===== src/rtl/gemm_pkg.sv =====
// Shared types and constants for the GEMM tile sequencer: FSM state
// encoding, default array geometry and a ceiling-divide helper.
package gemm_pkg;

  localparam int ROWS_DEF   = 4;
  localparam int COLS_DEF   = 4;
  localparam int SA_LAT_DEF = ROWS_DEF + COLS_DEF - 1;

  typedef enum logic [2:0] {
    IDLE,
    SETUP,
    FEED,
    DRAIN,
    WRITE,
    NEXT,
    DONE
  } state_t;

  function automatic int ceil_div(input int a, input int b);
    return (a + b - 1) / b;
  endfunction

endpackage


===== src/rtl/gemm_loop_counter.sv =====
// Modulo-limit loop counter: counts 0..limit-1 while enabled, wraps to 0,
// and flags the wrapping cycle combinationally.
module gemm_loop_counter #(
  parameter int DIM_W = 8
) (
  input  logic             clk,
  input  logic             rst_n,
  input  logic             clear,
  input  logic             en,
  input  logic [DIM_W-1:0] limit,
  output logic [DIM_W-1:0] count,
  output logic             wrap
);

  localparam logic [DIM_W-1:0] ONE = DIM_W'(1);

  logic last;

  assign last = (count == limit - ONE);
  assign wrap = en && last;

  always_ff @(posedge clk or negedge rst_n) begin
    if (!rst_n) begin
      count <= '0;
    end else if (clear) begin
      count <= '0;
    end else if (en) begin
      count <= last ? '0 : count + ONE;
    end
  end

endmodule


===== src/rtl/gemm_tile_sequencer.sv =====
// Tiles an M x K x N GEMM onto a ROWS x COLS systolic array, sequencing
// A/B reads, clear/feed/drain and C write-back per output tile.
module gemm_tile_sequencer
  import gemm_pkg::*;
#(
  parameter int ROWS       = ROWS_DEF,
  parameter int COLS       = COLS_DEF,
  parameter int DIM_W      = 8,
  parameter int ADDR_WIDTH = 16,
  parameter int SA_LAT     = ROWS + COLS - 1,
  localparam int RSW       = (ROWS > 1) ? $clog2(ROWS) : 1
) (
  input  logic                  clk,
  input  logic                  reset_n,
  input  logic                  in_valid,
  output logic                  in_ready,
  input  logic [DIM_W-1:0]      M_dimension,
  input  logic [DIM_W-1:0]      K_dimension,
  input  logic [DIM_W-1:0]      N_dimension,
  output logic                  busy,
  output logic                  done,
  output logic                  err,
  output logic                  rd_en_A,
  output logic [ADDR_WIDTH-1:0] addr_A,
  output logic                  rd_en_B,
  output logic [ADDR_WIDTH-1:0] addr_B,
  output logic                  sa_clear,
  output logic                  sa_feed,
  output logic [ROWS-1:0]       row_mask,
  output logic [COLS-1:0]       col_mask,
  output logic [RSW-1:0]        sa_row_sel,
  output logic                  wr_en_C,
  output logic [ADDR_WIDTH-1:0] addr_C,
  output state_t                dbg_state
);

  // Handshake: a request transfers on a rising edge where in_valid and
  // in_ready are both high; in_ready is low for the whole run.

  localparam logic [DIM_W-1:0] ONE = DIM_W'(1);

  state_t state, state_nx;

  logic [DIM_W-1:0] m_q, k_q, n_q;
  logic [DIM_W-1:0] mt_lim, nt_lim, m_rem, n_rem, ph_lim;
  logic [DIM_W-1:0] k_cnt, ph_cnt, nt_cnt, mt_cnt;
  logic             k_en, ph_en, nt_en, mt_en, cnt_clr;
  logic             k_wrap, ph_wrap, nt_wrap, mt_wrap;
  logic             accept, zero_dim, active;
  logic [ADDR_WIDTH-1:0] a_base, b_base, c_base, k_ext;
  logic [ROWS-1:0]  row_mask_c;
  logic [COLS-1:0]  col_mask_c;

  function automatic logic [DIM_W-1:0] edge_rem(input logic [DIM_W-1:0] d, input int t);
    int r;
    r = int'(d) % t;
    return (r == 0) ? DIM_W'(t) : DIM_W'(r);
  endfunction

  assign busy      = (state != IDLE);
  assign in_ready  = !busy;
  assign dbg_state = state;
  assign accept    = in_valid && in_ready;
  assign zero_dim  = (M_dimension == '0) || (K_dimension == '0) || (N_dimension == '0);
  assign active    = (state == FEED) || (state == DRAIN) || (state == WRITE);
  assign k_ext     = ADDR_WIDTH'(k_q);

  assign cnt_clr = (state == SETUP);
  assign k_en    = (state == FEED);
  assign ph_en   = (state == DRAIN) || (state == WRITE);
  assign nt_en   = (state == NEXT);
  assign mt_en   = nt_wrap;
  assign ph_lim  = (state == WRITE) ? DIM_W'(ROWS) : DIM_W'(SA_LAT);

  gemm_loop_counter #(.DIM_W(DIM_W)) u_k_cnt (
    .clk(clk), .rst_n(reset_n), .clear(cnt_clr), .en(k_en),
    .limit(k_q), .count(k_cnt), .wrap(k_wrap)
  );

  gemm_loop_counter #(.DIM_W(DIM_W)) u_ph_cnt (
    .clk(clk), .rst_n(reset_n), .clear(cnt_clr), .en(ph_en),
    .limit(ph_lim), .count(ph_cnt), .wrap(ph_wrap)
  );

  gemm_loop_counter #(.DIM_W(DIM_W)) u_nt_cnt (
    .clk(clk), .rst_n(reset_n), .clear(cnt_clr), .en(nt_en),
    .limit(nt_lim), .count(nt_cnt), .wrap(nt_wrap)
  );

  // mt only advances when nt wraps, so its wrap marks the final tile.
  gemm_loop_counter #(.DIM_W(DIM_W)) u_mt_cnt (
    .clk(clk), .rst_n(reset_n), .clear(cnt_clr), .en(mt_en),
    .limit(mt_lim), .count(mt_cnt), .wrap(mt_wrap)
  );

  always_ff @(posedge clk or negedge reset_n) begin
    if (!reset_n) begin
      state <= IDLE;
    end else begin
      state <= state_nx;
    end
  end

  always_comb begin
    state_nx = state;
    case (state)
      IDLE:    if (accept && !zero_dim) state_nx = SETUP;
      SETUP:   state_nx = FEED;
      FEED:    if (k_wrap) state_nx = DRAIN;
      DRAIN:   if (ph_wrap) state_nx = WRITE;
      WRITE:   if (ph_wrap) state_nx = NEXT;
      NEXT:    state_nx = mt_wrap ? DONE : FEED;
      DONE:    state_nx = IDLE;
      default: state_nx = IDLE;
    endcase
  end

  always_ff @(posedge clk or negedge reset_n) begin
    if (!reset_n) begin
      m_q    <= '0;
      k_q    <= '0;
      n_q    <= '0;
      mt_lim <= '0;
      nt_lim <= '0;
      m_rem  <= '0;
      n_rem  <= '0;
    end else begin
      if (accept) begin
        m_q <= M_dimension;
        k_q <= K_dimension;
        n_q <= N_dimension;
      end
      if (state == SETUP) begin
        mt_lim <= DIM_W'(ceil_div(int'(m_q), ROWS));
        nt_lim <= DIM_W'(ceil_div(int'(n_q), COLS));
        m_rem  <= edge_rem(m_q, ROWS);
        n_rem  <= edge_rem(n_q, COLS);
      end
    end
  end

  // Base registers step by K (A/B) and ROWS (C) per tile instead of multiplying.
  always_ff @(posedge clk or negedge reset_n) begin
    if (!reset_n) begin
      a_base <= '0;
      b_base <= '0;
      c_base <= '0;
    end else if (state == SETUP) begin
      a_base <= '0;
      b_base <= '0;
      c_base <= '0;
    end else if (state == NEXT) begin
      c_base <= c_base + ADDR_WIDTH'(ROWS);
      if (nt_wrap) begin
        b_base <= '0;
        a_base <= a_base + k_ext;
      end else begin
        b_base <= b_base + k_ext;
      end
    end
  end

  always_comb begin
    row_mask_c = '0;
    col_mask_c = '0;
    for (int i = 0; i < ROWS; i++) begin
      row_mask_c[i] = (mt_cnt != mt_lim - ONE) || (DIM_W'(i) < m_rem);
    end
    for (int j = 0; j < COLS; j++) begin
      col_mask_c[j] = (nt_cnt != nt_lim - ONE) || (DIM_W'(j) < n_rem);
    end
  end

  always_ff @(posedge clk or negedge reset_n) begin
    if (!reset_n) begin
      rd_en_A    <= 1'b0;
      rd_en_B    <= 1'b0;
      addr_A     <= '0;
      addr_B     <= '0;
      sa_clear   <= 1'b0;
      sa_feed    <= 1'b0;
      row_mask   <= '0;
      col_mask   <= '0;
      sa_row_sel <= '0;
      wr_en_C    <= 1'b0;
      addr_C     <= '0;
      done       <= 1'b0;
      err        <= 1'b0;
    end else begin
      rd_en_A    <= (state == FEED);
      rd_en_B    <= (state == FEED);
      sa_feed    <= (state == FEED);
      sa_clear   <= (state == FEED) && (k_cnt == '0);
      addr_A     <= (state == FEED) ? a_base + ADDR_WIDTH'(k_cnt) : '0;
      addr_B     <= (state == FEED) ? b_base + ADDR_WIDTH'(k_cnt) : '0;
      row_mask   <= active ? row_mask_c : '0;
      col_mask   <= active ? col_mask_c : '0;
      sa_row_sel <= (state == WRITE) ? ph_cnt[RSW-1:0] : '0;
      wr_en_C    <= (state == WRITE) && row_mask_c[ph_cnt[RSW-1:0]];
      addr_C     <= (state == WRITE) ? c_base + ADDR_WIDTH'(ph_cnt) : '0;
      done       <= (state == DONE);
      err        <= accept && zero_dim;
    end
  end

endmodule


===== config.mk =====
export PLATFORM = ihp-sg13g2
export DESIGN_NAME = gemm_tile_sequencer
export DESIGN_NICKNAME = d
export VERILOG_FILES = /design/src/rtl/gemm_pkg.sv /design/src/rtl/gemm_loop_counter.sv /design/src/rtl/gemm_tile_sequencer.sv
export SDC_FILE = /design/constraint.sdc
export NUM_CORES = 1
export LEC_CHECK = 0
export ABC_AREA = 1
export BUFFER_PORTS_ARGS = -buffer_cell sg13g2_buf_2
export CORE_MARGIN = 22
export CORE_UTILIZATION = 60
export DETAILED_ROUTE_END_ITERATION = 12
export HOLD_SLACK_MARGIN = 0.02
export PLACE_DENSITY = 0.83
export SYNTH_ARGS = -nofsm -noshare
export SYNTH_HDL_FRONTEND = slang
export SYNTH_SLANG_ARGS = --single-unit

===== constraint.sdc =====
create_clock -name clk -period 2.7 [get_ports clk]
set_input_delay 0.135 -clock clk [delete_from_list [all_inputs] [get_ports clk]]
set_output_delay 0.135 -clock clk [all_outputs]
set_load 0.03 [all_outputs]

[After elaboration in Yosys (flattened, before gate mapping)]
Cells that the tools add are included.
Cells by class
  bitwise logic cells: 2
  reduce and logical (&&, ||, !) cells: 40
  order comparisons: 9
  eq/ne operators: 16
  add/subtract/negate cells: 20
  mux-type cells: 37
Operators by type and width (number)
  two-way mux 16 bit: 11
  two-way mux 8 bit: 12
  adder 16 x 8 -> 16 bit: 5
  zero test 32 bit: 2
  adder 8 x 1 -> 8 bit (second input constant): 4
  == test 8 bit: 4
  zero test 8 bit: 4
  < comparator 1 x 8 -> 1 bit (first input constant): 4
  < comparator 2 x 8 -> 1 bit (first input constant): 4
  subtractor 8 x 1 -> 8 bit (second input constant): 3
  two-way mux 3 bit: 7
  subtractor 9 x 1 -> 10 bit (second input constant): 2
  adder 8 x 3 -> 9 bit (second input constant): 2
  one-hot mux 3 bit (6 select lines): 1
  adder 16 x 3 -> 16 bit (second input constant): 1
  adder 8 x 1 -> 8 bit: 2
  inequality test 8 bit: 2
  logical OR 1 bit: 13
  == test 3 bit (second input constant): 3
  logical AND 1 bit: 9
  two-way mux 4 bit: 2
  inequality test 2 bit (second input constant): 4
  nonzero test 2 bit: 4
  == test 3 x 2 -> 1 bit (second input constant): 2
  13 further kinds: 17
Storage, ports and cells
  input bits: 27
  output and inout port bits: 70
  word-level logic and storage cells: 150
  bits in registers: 202

[Longest topological paths before layout]
Gate-level depths: netlist of run 1.
  word-level depth: 7
  mapped depth: 18
  depth with buffers taken out: 18

[By module]
From an unflattened synthesis of run 1, not the netlist that was laid out.
Second synthesis, totals
  cells, all modules: 1331
  area total of the unflattened synthesis: 19056.5 µm²
Modules (own cells, without submodules)
  gemm_tile_sequencer: area an instance 14702.0 µm², sequential area each 7593.3 µm², instances 1, cells each 999
  gemm_loop_counter: area an instance 1088.6 µm², sequential area each 391.9 µm², instances 4, cells each 83

[Worst setup path before layout of run 1]
No wires, ideal clock.
  path kind: register -> register
  start point: register k_q[0]
  end point: register state[2] (netlist: dbg_state[2])
  required time: 2572 ps
  clock period less this slack: 1495 ps
  setup time: 128 ps
  slack: 1205 ps
  cell stages (with the launch flop): 14
  buffers on the path: 2
  data arrival time: 1367 ps
  path through: dfrbpq_1 -> buf_8 -> nor2_1 -> nand3_1 -> nor2_1 -> nand2_1 -> xnor2_1 -> nor2_1 -> nor3_1 -> nand4_1 -> nand2_1 -> nand3_1 -> buf_4 -> o21ai_1
Between the ends
  cells in the longest elaborated chain, start to end: 5
Ends and longest elaborated chain
  start, declared: line gemm_tile_sequencer.sv:44  | logic [DIM_W-1:0] m_q, k_q, n_q;
  start signal, assigned: line gemm_tile_sequencer.sv:130  | k_q <= K_dimension;
  subtractor 8 x 1 -> 8 bit: line gemm_loop_counter.sv:19  | assign last = (count == limit - ONE);
  == test 8 bit: line gemm_loop_counter.sv:19
  logical AND 1 bit: line gemm_loop_counter.sv:20  | assign wrap = en && last;
  inequality test 2 bit (no source line)
  AND reduction 4 bit (no source line)
  end signal, assigned: line gemm_tile_sequencer.sv:100  | state <= state_nx;
  end, declared: line gemm_tile_sequencer.sv:42  | state_t state, state_nx;
Every way passes these cells.
A chain may end at the register's enable or synchronous reset.

[Worst setup path in the final report of run 1]
  start point: register k_q[0]
  end point: register state[1] (netlist: dbg_state[1])
The elaborated chain is that of the path after synthesis.

==> results of run 1 <==
## layer usage
metal	wire, um	GRT usage, %
Metal2	17330	23.50
Metal3	14150	14.87
Metal4	1325	0.2439
Metal5	10	0
## report_power, final
| group | switching, mW | total [mW] | internal, mW |
|---|---|---|---|
| combinational | 1.47 | 2.28 | 0.813 |
| sequential | 0.298 | 4.82 | 4.53 |
| clock | 0.855 | 2.62 | 1.76 |
## state kept, by name, indices dropped and copies added (netlist names), 7 cells and up
signal          count
u_ph_cnt.count      8
addr_C             16
n_q                 8
m_q                 8
u_nt_cnt.count      8
c_base             14
mt_lim              7
addr_B             16
u_k_cnt.count       8
addr_A             16
a_base             16
k_q                 8
u_mt_cnt.count      8
nt_lim              7
b_base             16
## synthesized netlist by cell type, drive strengths merged
cell and instances:
a21o 3, dfrbpq 187, a21oi 86, nand2b 19
a22oi 6, nand3 55, nor2 142, nor4 9
xor2 12, buf 49, o21ai 112, inv 178
a221oi 1, nor2b 25, nand4 10, nand3b 6
and3 8, nand2 220, nor3 44, xnor2 37
mux2 7, and2 6
## layout make-up
| class | count | share of cell area (%) |
|---|---|---|
| sequential | 187 | 44.34 |
| multi-input combinational | 808 | 35.07 |
| timing repair buffer | 186 | 8.439 |
| clock buffer | 49 | 7.280 |
| inverter | 178 | 4.742 |
| clock inverter | 5 | 0.1317 |
## through the flow
| stage | utilization [%] | hold WS [ns] |
|---|---|---|
| floorplan | - | 0.2320 |
| global placement | 63.93 | 0.2787 |
| detailed placement | 63.93 | 0.2818 |
| CTS | 70.49 | 0.04560 |
| global route | 70.49 | 0.07534 |
| finish | 70.49 | 0.07864 |
## path summary, 6_finish.rpt
kind                                     end  slack, ns  cells past startpoint
worst max-delay path            dbg_state[1]       0.58                     11
worst min-delay path                     err       0.08                      3
worst max register to register  dbg_state[1]       0.58                     11
worst min register to register        m_q[2]       0.29                      2
max in group asynchronous          addr_A[3]       1.89                      4
min in group asynchronous             n_q[2]       0.18                      2
## worst reg2reg max path, stage delays in order (launching register included)
cell and delay, ns:
dfrbpq_1 0.27, nor2_1 0.16, nand3_1 0.18, nor2_1 0.15
nand2_1 0.11, xnor2_1 0.11, nor2_1 0.06, nor3_1 0.12
nand4_1 0.15, nand2_1 0.20, nand3_1 0.28, o21ai_1 0.17
## cells by family (layout without fill, tap and decap cells)
kind of cell              Yosys count  after routing  synth area share, %
xor gates and xnor gates           49             49                3.986
buffers and inverters             227            418                8.044
and+or+nand+nor                   544            544                25.04
muxes                               7              7               0.7118
AOI/OAI and AO/OA                 208            208                10.88
DFF                               187            187                51.34
==> flow_summary_export.csv, run 1 <==
group,metric,value,unit
outcome,status,"finished with violations",
outcome,violations,"fanout limit",
routing,drc,0,
cells_and_area,multiInputGateArea,7247,sq um
cts,h-tree-depth,5,
setup_path,cpLargestDelayFamily,"simple AND/OR/NAND/NOR gates",
setup_path,path_buf_inv,0,
cells_and_area,syn2layout_area_growth,15.80,%
setup_path,max_stage_delay,0.28,ns
cells_and_area,nets,1437,
cts,ctsHoldBuffers,24,
floorplan,core,29310,sq um
cts,clockRootBuffer,"buf_8",
cts,postCtsSetupRepairBufs,0,
logic_synthesis,synth_area_leader_cell,"dfrbpq_1",
timing,final.setup_skew,0.01007,ns
place,dp_hpwl,24.59,mm
logic_synthesis,yosysWarningCount,1,
global_routing,overflow,0,
routing,vias,8366,
cts,cts_sinks,187,
timing,drv_fanout,1,
timing,slew_viol_final,0,
hold_path,hp-class,"input port to flop",
cts,ctsResizeCount,0,
routing,dr.pass1.iters,4,
floorplan,initial_core_util,60.87,%
cts,clockBufferDepth,3,
cells_and_area,fillerInstances,1317,
logic_synthesis,yosysTopAreaCellShare,51.34,%
logic_synthesis,ys_ff_latch,187,
setup_path,start_kind,"flop",
setup_path,cp_data_arrival_time,2.35,ns
cells_and_area,n_antenna_cell,0,
cells_and_area,final_area,20660,sq um
hold_path,hold_start,"in_valid",
place,placedCellCount,1335,
run,max-cap-violations,0,
setup_path,timing.rr.start,"k_q[0]",
routing,wl,32.82,mm
floorplan,taps,0,
logic_synthesis,avgSynthCellArea,14.60,sq um
timing,relSlewSlack,83.59,%
routing,via_per_inst,5.921,
setup_path,crit_path_end_kind,"flop",
cells_and_area,final_common_cell,"nand2_1",
logic_synthesis,syn_inst,1222,
setup_path,required,2.92,ns
cts,cts_tree,"done",
floorplan,dieWidth,216.4,um
logic_synthesis,ys_seq_area_share,51.34,%
cts,clk_latency,0.37,ns
cells_and_area,final_layout_size_suffix_gt1_share,12.60,%
timing,worst_slew_pin_slew,0.4115,ns
setup_path,crit_start,"k_q[0]",
logic_synthesis,netlist-cell-type-count,34,
power_and_ir_drop,peakVddDrop,0.008571,V
timing,period_share,78.64,%
global_routing,grt_pass1_vias,8321,
timing,setup_slack,0.5766,ns
logic_synthesis,netlist_area,17840,sq um
floorplan,die_area,46850,sq um
timing,finalSetupTns,0,ns
routing,wl_per_cell,23.23,um
setup_path,cp_common_cell,"nor2_1",
cells_and_area,final-seq-area,9161,sq um
timing,fmax,470.9,MHz
place,io_buffers,96,
setup_path,path_cells,"nor2_1 > nand3_1 > nor2_1 > nand2_1 > xnor2_1 > nor2_1 > nor3_1 > nand4_1 > nand2_1 > nand3_1 > o21ai_1",
cts,clk_pin_slew,0.03,ns
timing,rsz0062_at_grt,"false",
logic_synthesis,yosys-top-cells-area,"dfrbpq_1 (51%), nand2_1 (8.5%), o21ai_1 (5.7%)",
place,gp_congestion,0.5474,
power_and_ir_drop,cellPowerDensity,470.6,nW/um^2
cts,cts_buffers,49,
routing,final_antenna_net_count,0,
timing,hold_viol_final,0,
setup_path,critPathKind,"flop to flop",
global_routing,globalRouteTotalUtil,9.405,%
logic_synthesis,synthesis.nets,1249,
floorplan,fp.dieH,216.4,um
timing,final.min_clock_period,2.123,ns
setup_path,worstPathMaxFanout,8,
place,dp_slack,0.6747,ns
floorplan,rows,45,
cells_and_area,final_cell_count_no_fill,1413,
routing,drtIter0Drc,357,
power_and_ir_drop,power.total,9.723,mW
floorplan,io_pins,97,
place,post_dp_cell_area,18740,sq um
global_routing,grt_max_degree,17,
setup_path,cpMaxStageDelayCell,"nand3_1",
global_routing,antenna_found_initial,0,
power_and_ir_drop,p_leak,684.3,nW
cells_and_area,mostFrequentLayoutCells,"nand2_1 (210), dfrbpq_1 (187), inv_1 (179)",
global_routing,grt_pass1_wl,53.14,mm
timing,setup_violations,0,
No activity file was read; power rests on OpenSTA's default activity.
==> run 2: changes to the inputs <==
- ABC_AREA: 1 -> 0
- PLACE_DENSITY: 0.83 -> 0.82
- clock period: 2.7 -> 2.2 ns (I/O delays scaled with it)
==> run 2 against run 1 <==
The run still ends with fanout limit unresolved. Global-route usage is 0.065 points higher. Hold slack gained 0.058 ns. Register-to-register slack lost 0.36 ns. Non-clock buffer count is 53 higher. Critical path depth shrank 1. Critical endpoint is now b_base[14]. Largest cell class is now multi-input gates. Largest power group unchanged. Highest routed layer unchanged.
==> flow_summary_export.csv, run 2 <==
group,metric,value,unit
hold_path,hp-class,"input port to flop",
timing,rsz0062_at_grt,"false",
place,dp_slack,0.2520,ns
logic_synthesis,netlist-cell-type-count,37,
power_and_ir_drop,p_clk_share,40.8,%
cts,clockBufferDepth,3,
timing,final.setup_skew,0.004506,ns
logic_synthesis,synthesis.nets,1299,
timing,period_share,90.15,%
floorplan,rows,48,
global_routing,grt_max_degree,17,
floorplan,core,33090,sq um
timing,hold_viol_final,0,
floorplan,fp.dieH,226.7,um
floorplan,dieWidth,226.7,um
logic_synthesis,synth_most_common_cell,"dfrbpq_1",
logic_synthesis,netlist_area,20030,sq um
outcome,violations,"fanout limit",
cells_and_area,syn2layout_area_growth,12.82,%
timing,finalSetupTns,0,ns
power_and_ir_drop,p_leak,797.0,nW
cts,ctsResizeCount,0,
setup_path,worstPathMaxFanout,8,
global_routing,antenna_found_initial,0,
cts,h-tree-depth,5,
cells_and_area,final_layout_size_suffix_gt1_share,11.75,%
logic_synthesis,ys_ff_latch,187,
power_and_ir_drop,power.total,7.858,mW
setup_path,critPathKind,"flop to flop",
timing,drv_fanout,1,
cells_and_area,final_cell_count_no_fill,1447,
power_and_ir_drop,power_frac_comb,1.3,%
logic_synthesis,yosysTopAreaCellShare,45.75,%
logic_synthesis,syn_inst,1272,
global_routing,overflow,0,
power_and_ir_drop,pwr-share-seq,57.8,%
place,post_dp_cell_area,20660,sq um
place,dp_hpwl,27.60,mm
floorplan,initial_core_util,60.52,%
place,gp_congestion,0.5180,
cts,cts_tree,"done",
timing,setup_slack,0.2168,ns
place,io_buffers,96,
logic_synthesis,avgSynthCellArea,15.74,sq um
cts,cts_buffers,49,
cts,clockRootBuffer,"buf_8",
routing,wl,36.30,mm
setup_path,required,2.45,ns
routing,vias,9335,
cts,cts_sinks,187,
power_and_ir_drop,p_switching,1.103,mW
timing,final.min_clock_period,1.983,ns
global_routing,globalRouteTotalUtil,9.470,%
power_and_ir_drop,switching_share,14.04,%
setup_path,start_kind,"flop",
logic_synthesis,synth_area_leader_cell,"dfrbpq_1",
timing,worst_slew_pin_slew,0.5146,ns
floorplan,io_pins,97,
logic_synthesis,ys_seq_area_share,45.75,%
cells_and_area,n_antenna_cell,0,
outcome,status,"finished with violations",
cts,clk_pin_slew,0.03,ns
global_routing,grt_pass1_wl,58.75,mm
floorplan,taps,0,
cells_and_area,final_common_cell,"dfrbpq_1",
routing,dr.pass1.iters,5,
power_and_ir_drop,p_int,6.754,mW
setup_path,crit_path_end_kind,"flop",
routing,drc,0,
logic_synthesis,yosys-top-cells-area,"dfrbpq_1 (46%), xnor2_1 (5.9%), nor2_1 (4.9%)",
logic_synthesis,synth_ff_type,"dfrbpq_1",
timing,slew_viol_final,0,
routing,final_antenna_net_count,0,
logic_synthesis,yosysWarningCount,1,
timing,fmax,504.2,MHz
routing,drtIter0Drc,550,
timing,setup_violations,0,
logic_synthesis,ys_top_cells_by_count,"dfrbpq_1 (187), nor2_1 (135), nand2_1 (99)",
cells_and_area,fillerInstances,1581,
routing,wl_per_cell,25.09,um
run,max-cap-violations,0,
cts,postCtsSetupRepairBufs,0,
setup_path,cp_data_arrival_time,2.23,ns
cells_and_area,mostFrequentLayoutCells,"dfrbpq_1 (187), nor2_1 (135), buf_1 (112)",
routing,via_per_inst,6.451,
place,placedCellCount,1368,
power_and_ir_drop,peakVddDrop,0.01501,V
global_routing,grt_pass1_vias,9147,
cells_and_area,nets,1471,
cells_and_area,final_area,22590,sq um
power_and_ir_drop,cellPowerDensity,347.8,nW/um^2
timing,relSlewSlack,79.48,%
floorplan,die_area,51390,sq um
cts,clk_latency,0.37,ns
==> run 2: cell families after synthesis <==
family                    share of synthesized area (%)
buffers and inverters                             7.502
DFF                                               45.75
and+or+nand+nor                                   22.42
muxes                                             4.440
AOI/OAI and AO/OA                                 11.85
xor gates and xnor gates                          8.045
==> run 2: timing repair <==
| item | in CTS | in global routing |
|---|---|---|
| setup endpoints to repair | 0 | 0 |
| endpoints found under the hold margin | 28 | 0 |
| hold buffers | 25 | 0 |
==> run 2: power groups by stage <==
stage	clock network, mW	logic (mW)	registers, mW
final	3.21	0.106	4.54
after global routing	3.39	0.115	4.54
after CTS	3.24	0.106	4.54
after detailed placement	0	0.0787	4.58
after global placement	0	0.0768	4.58
after floorplan	0	0.00118	4.59
==> run 2: metrics by stage <==
step / hold slack, ns / util, %
after floorplan: 0.2070 / -
after global placement: 0.2903 / 62.41
after detailed placement: 0.2900 / 62.41
after CTS: 0.1020 / 68.27
after global routing: 0.1390 / 68.27
final: 0.1369 / 68.27
==> run 2: metal layers <==
metal	part of all wire [%]	routed length [um]	track usage [%]	vias to the layer above
Metal3	42	15270	14.15	308
Metal1	-	-	-	4801
Metal5	0.039	14	0	-
Metal4	4.7	1709	0.3604	2
Metal2	53	19300	24.59	4224
==> run 2: critical path, cell delays in order, from the launching register on <==
cell	delay, ns
dfrbpq_1	0.22
or4_1	0.23
nor3_1	0.12
mux2_1	0.20
nor4_2	0.34
buf_1	0.17
nor2_1	0.11
buf_1	0.14
buf_1	0.15
nand4_1	0.09
a22oi_1	0.08
==> run 2: final timing paths <==
check / slack [ns] / cells after the start / from / end
worst min-delay path: 0.14 / 3 / in_valid / n_q[7]
worst max-delay path: 0.22 / 10 / nt_lim[0] / b_base[14]
worst max register to register: 0.22 / 10 / nt_lim[0] / b_base[14]
min in group asynchronous: 0.39 / 2 / reset_n / m_q[1]
worst min register to register: 0.30 / 2 / n_rem[0] / col_mask[2]
max in group asynchronous: 1.19 / 5 / reset_n / addr_A[1]
==> run 2: final cells by class <==
| class | instances | area (sq um) | area share [%] |
|---|---|---|---|
| Sequential cell | 187 | 9161 | 40.54 |
| Inverter | 68 | 372.0 | 1.646 |
| Clock buffer | 49 | 1504 | 6.657 |
| Multi-Input combinational cell | 899 | 9364 | 41.44 |
| Clock inverter | 5 | 27.22 | 0.1205 |
| Timing Repair Buffer | 239 | 2166 | 9.588 |
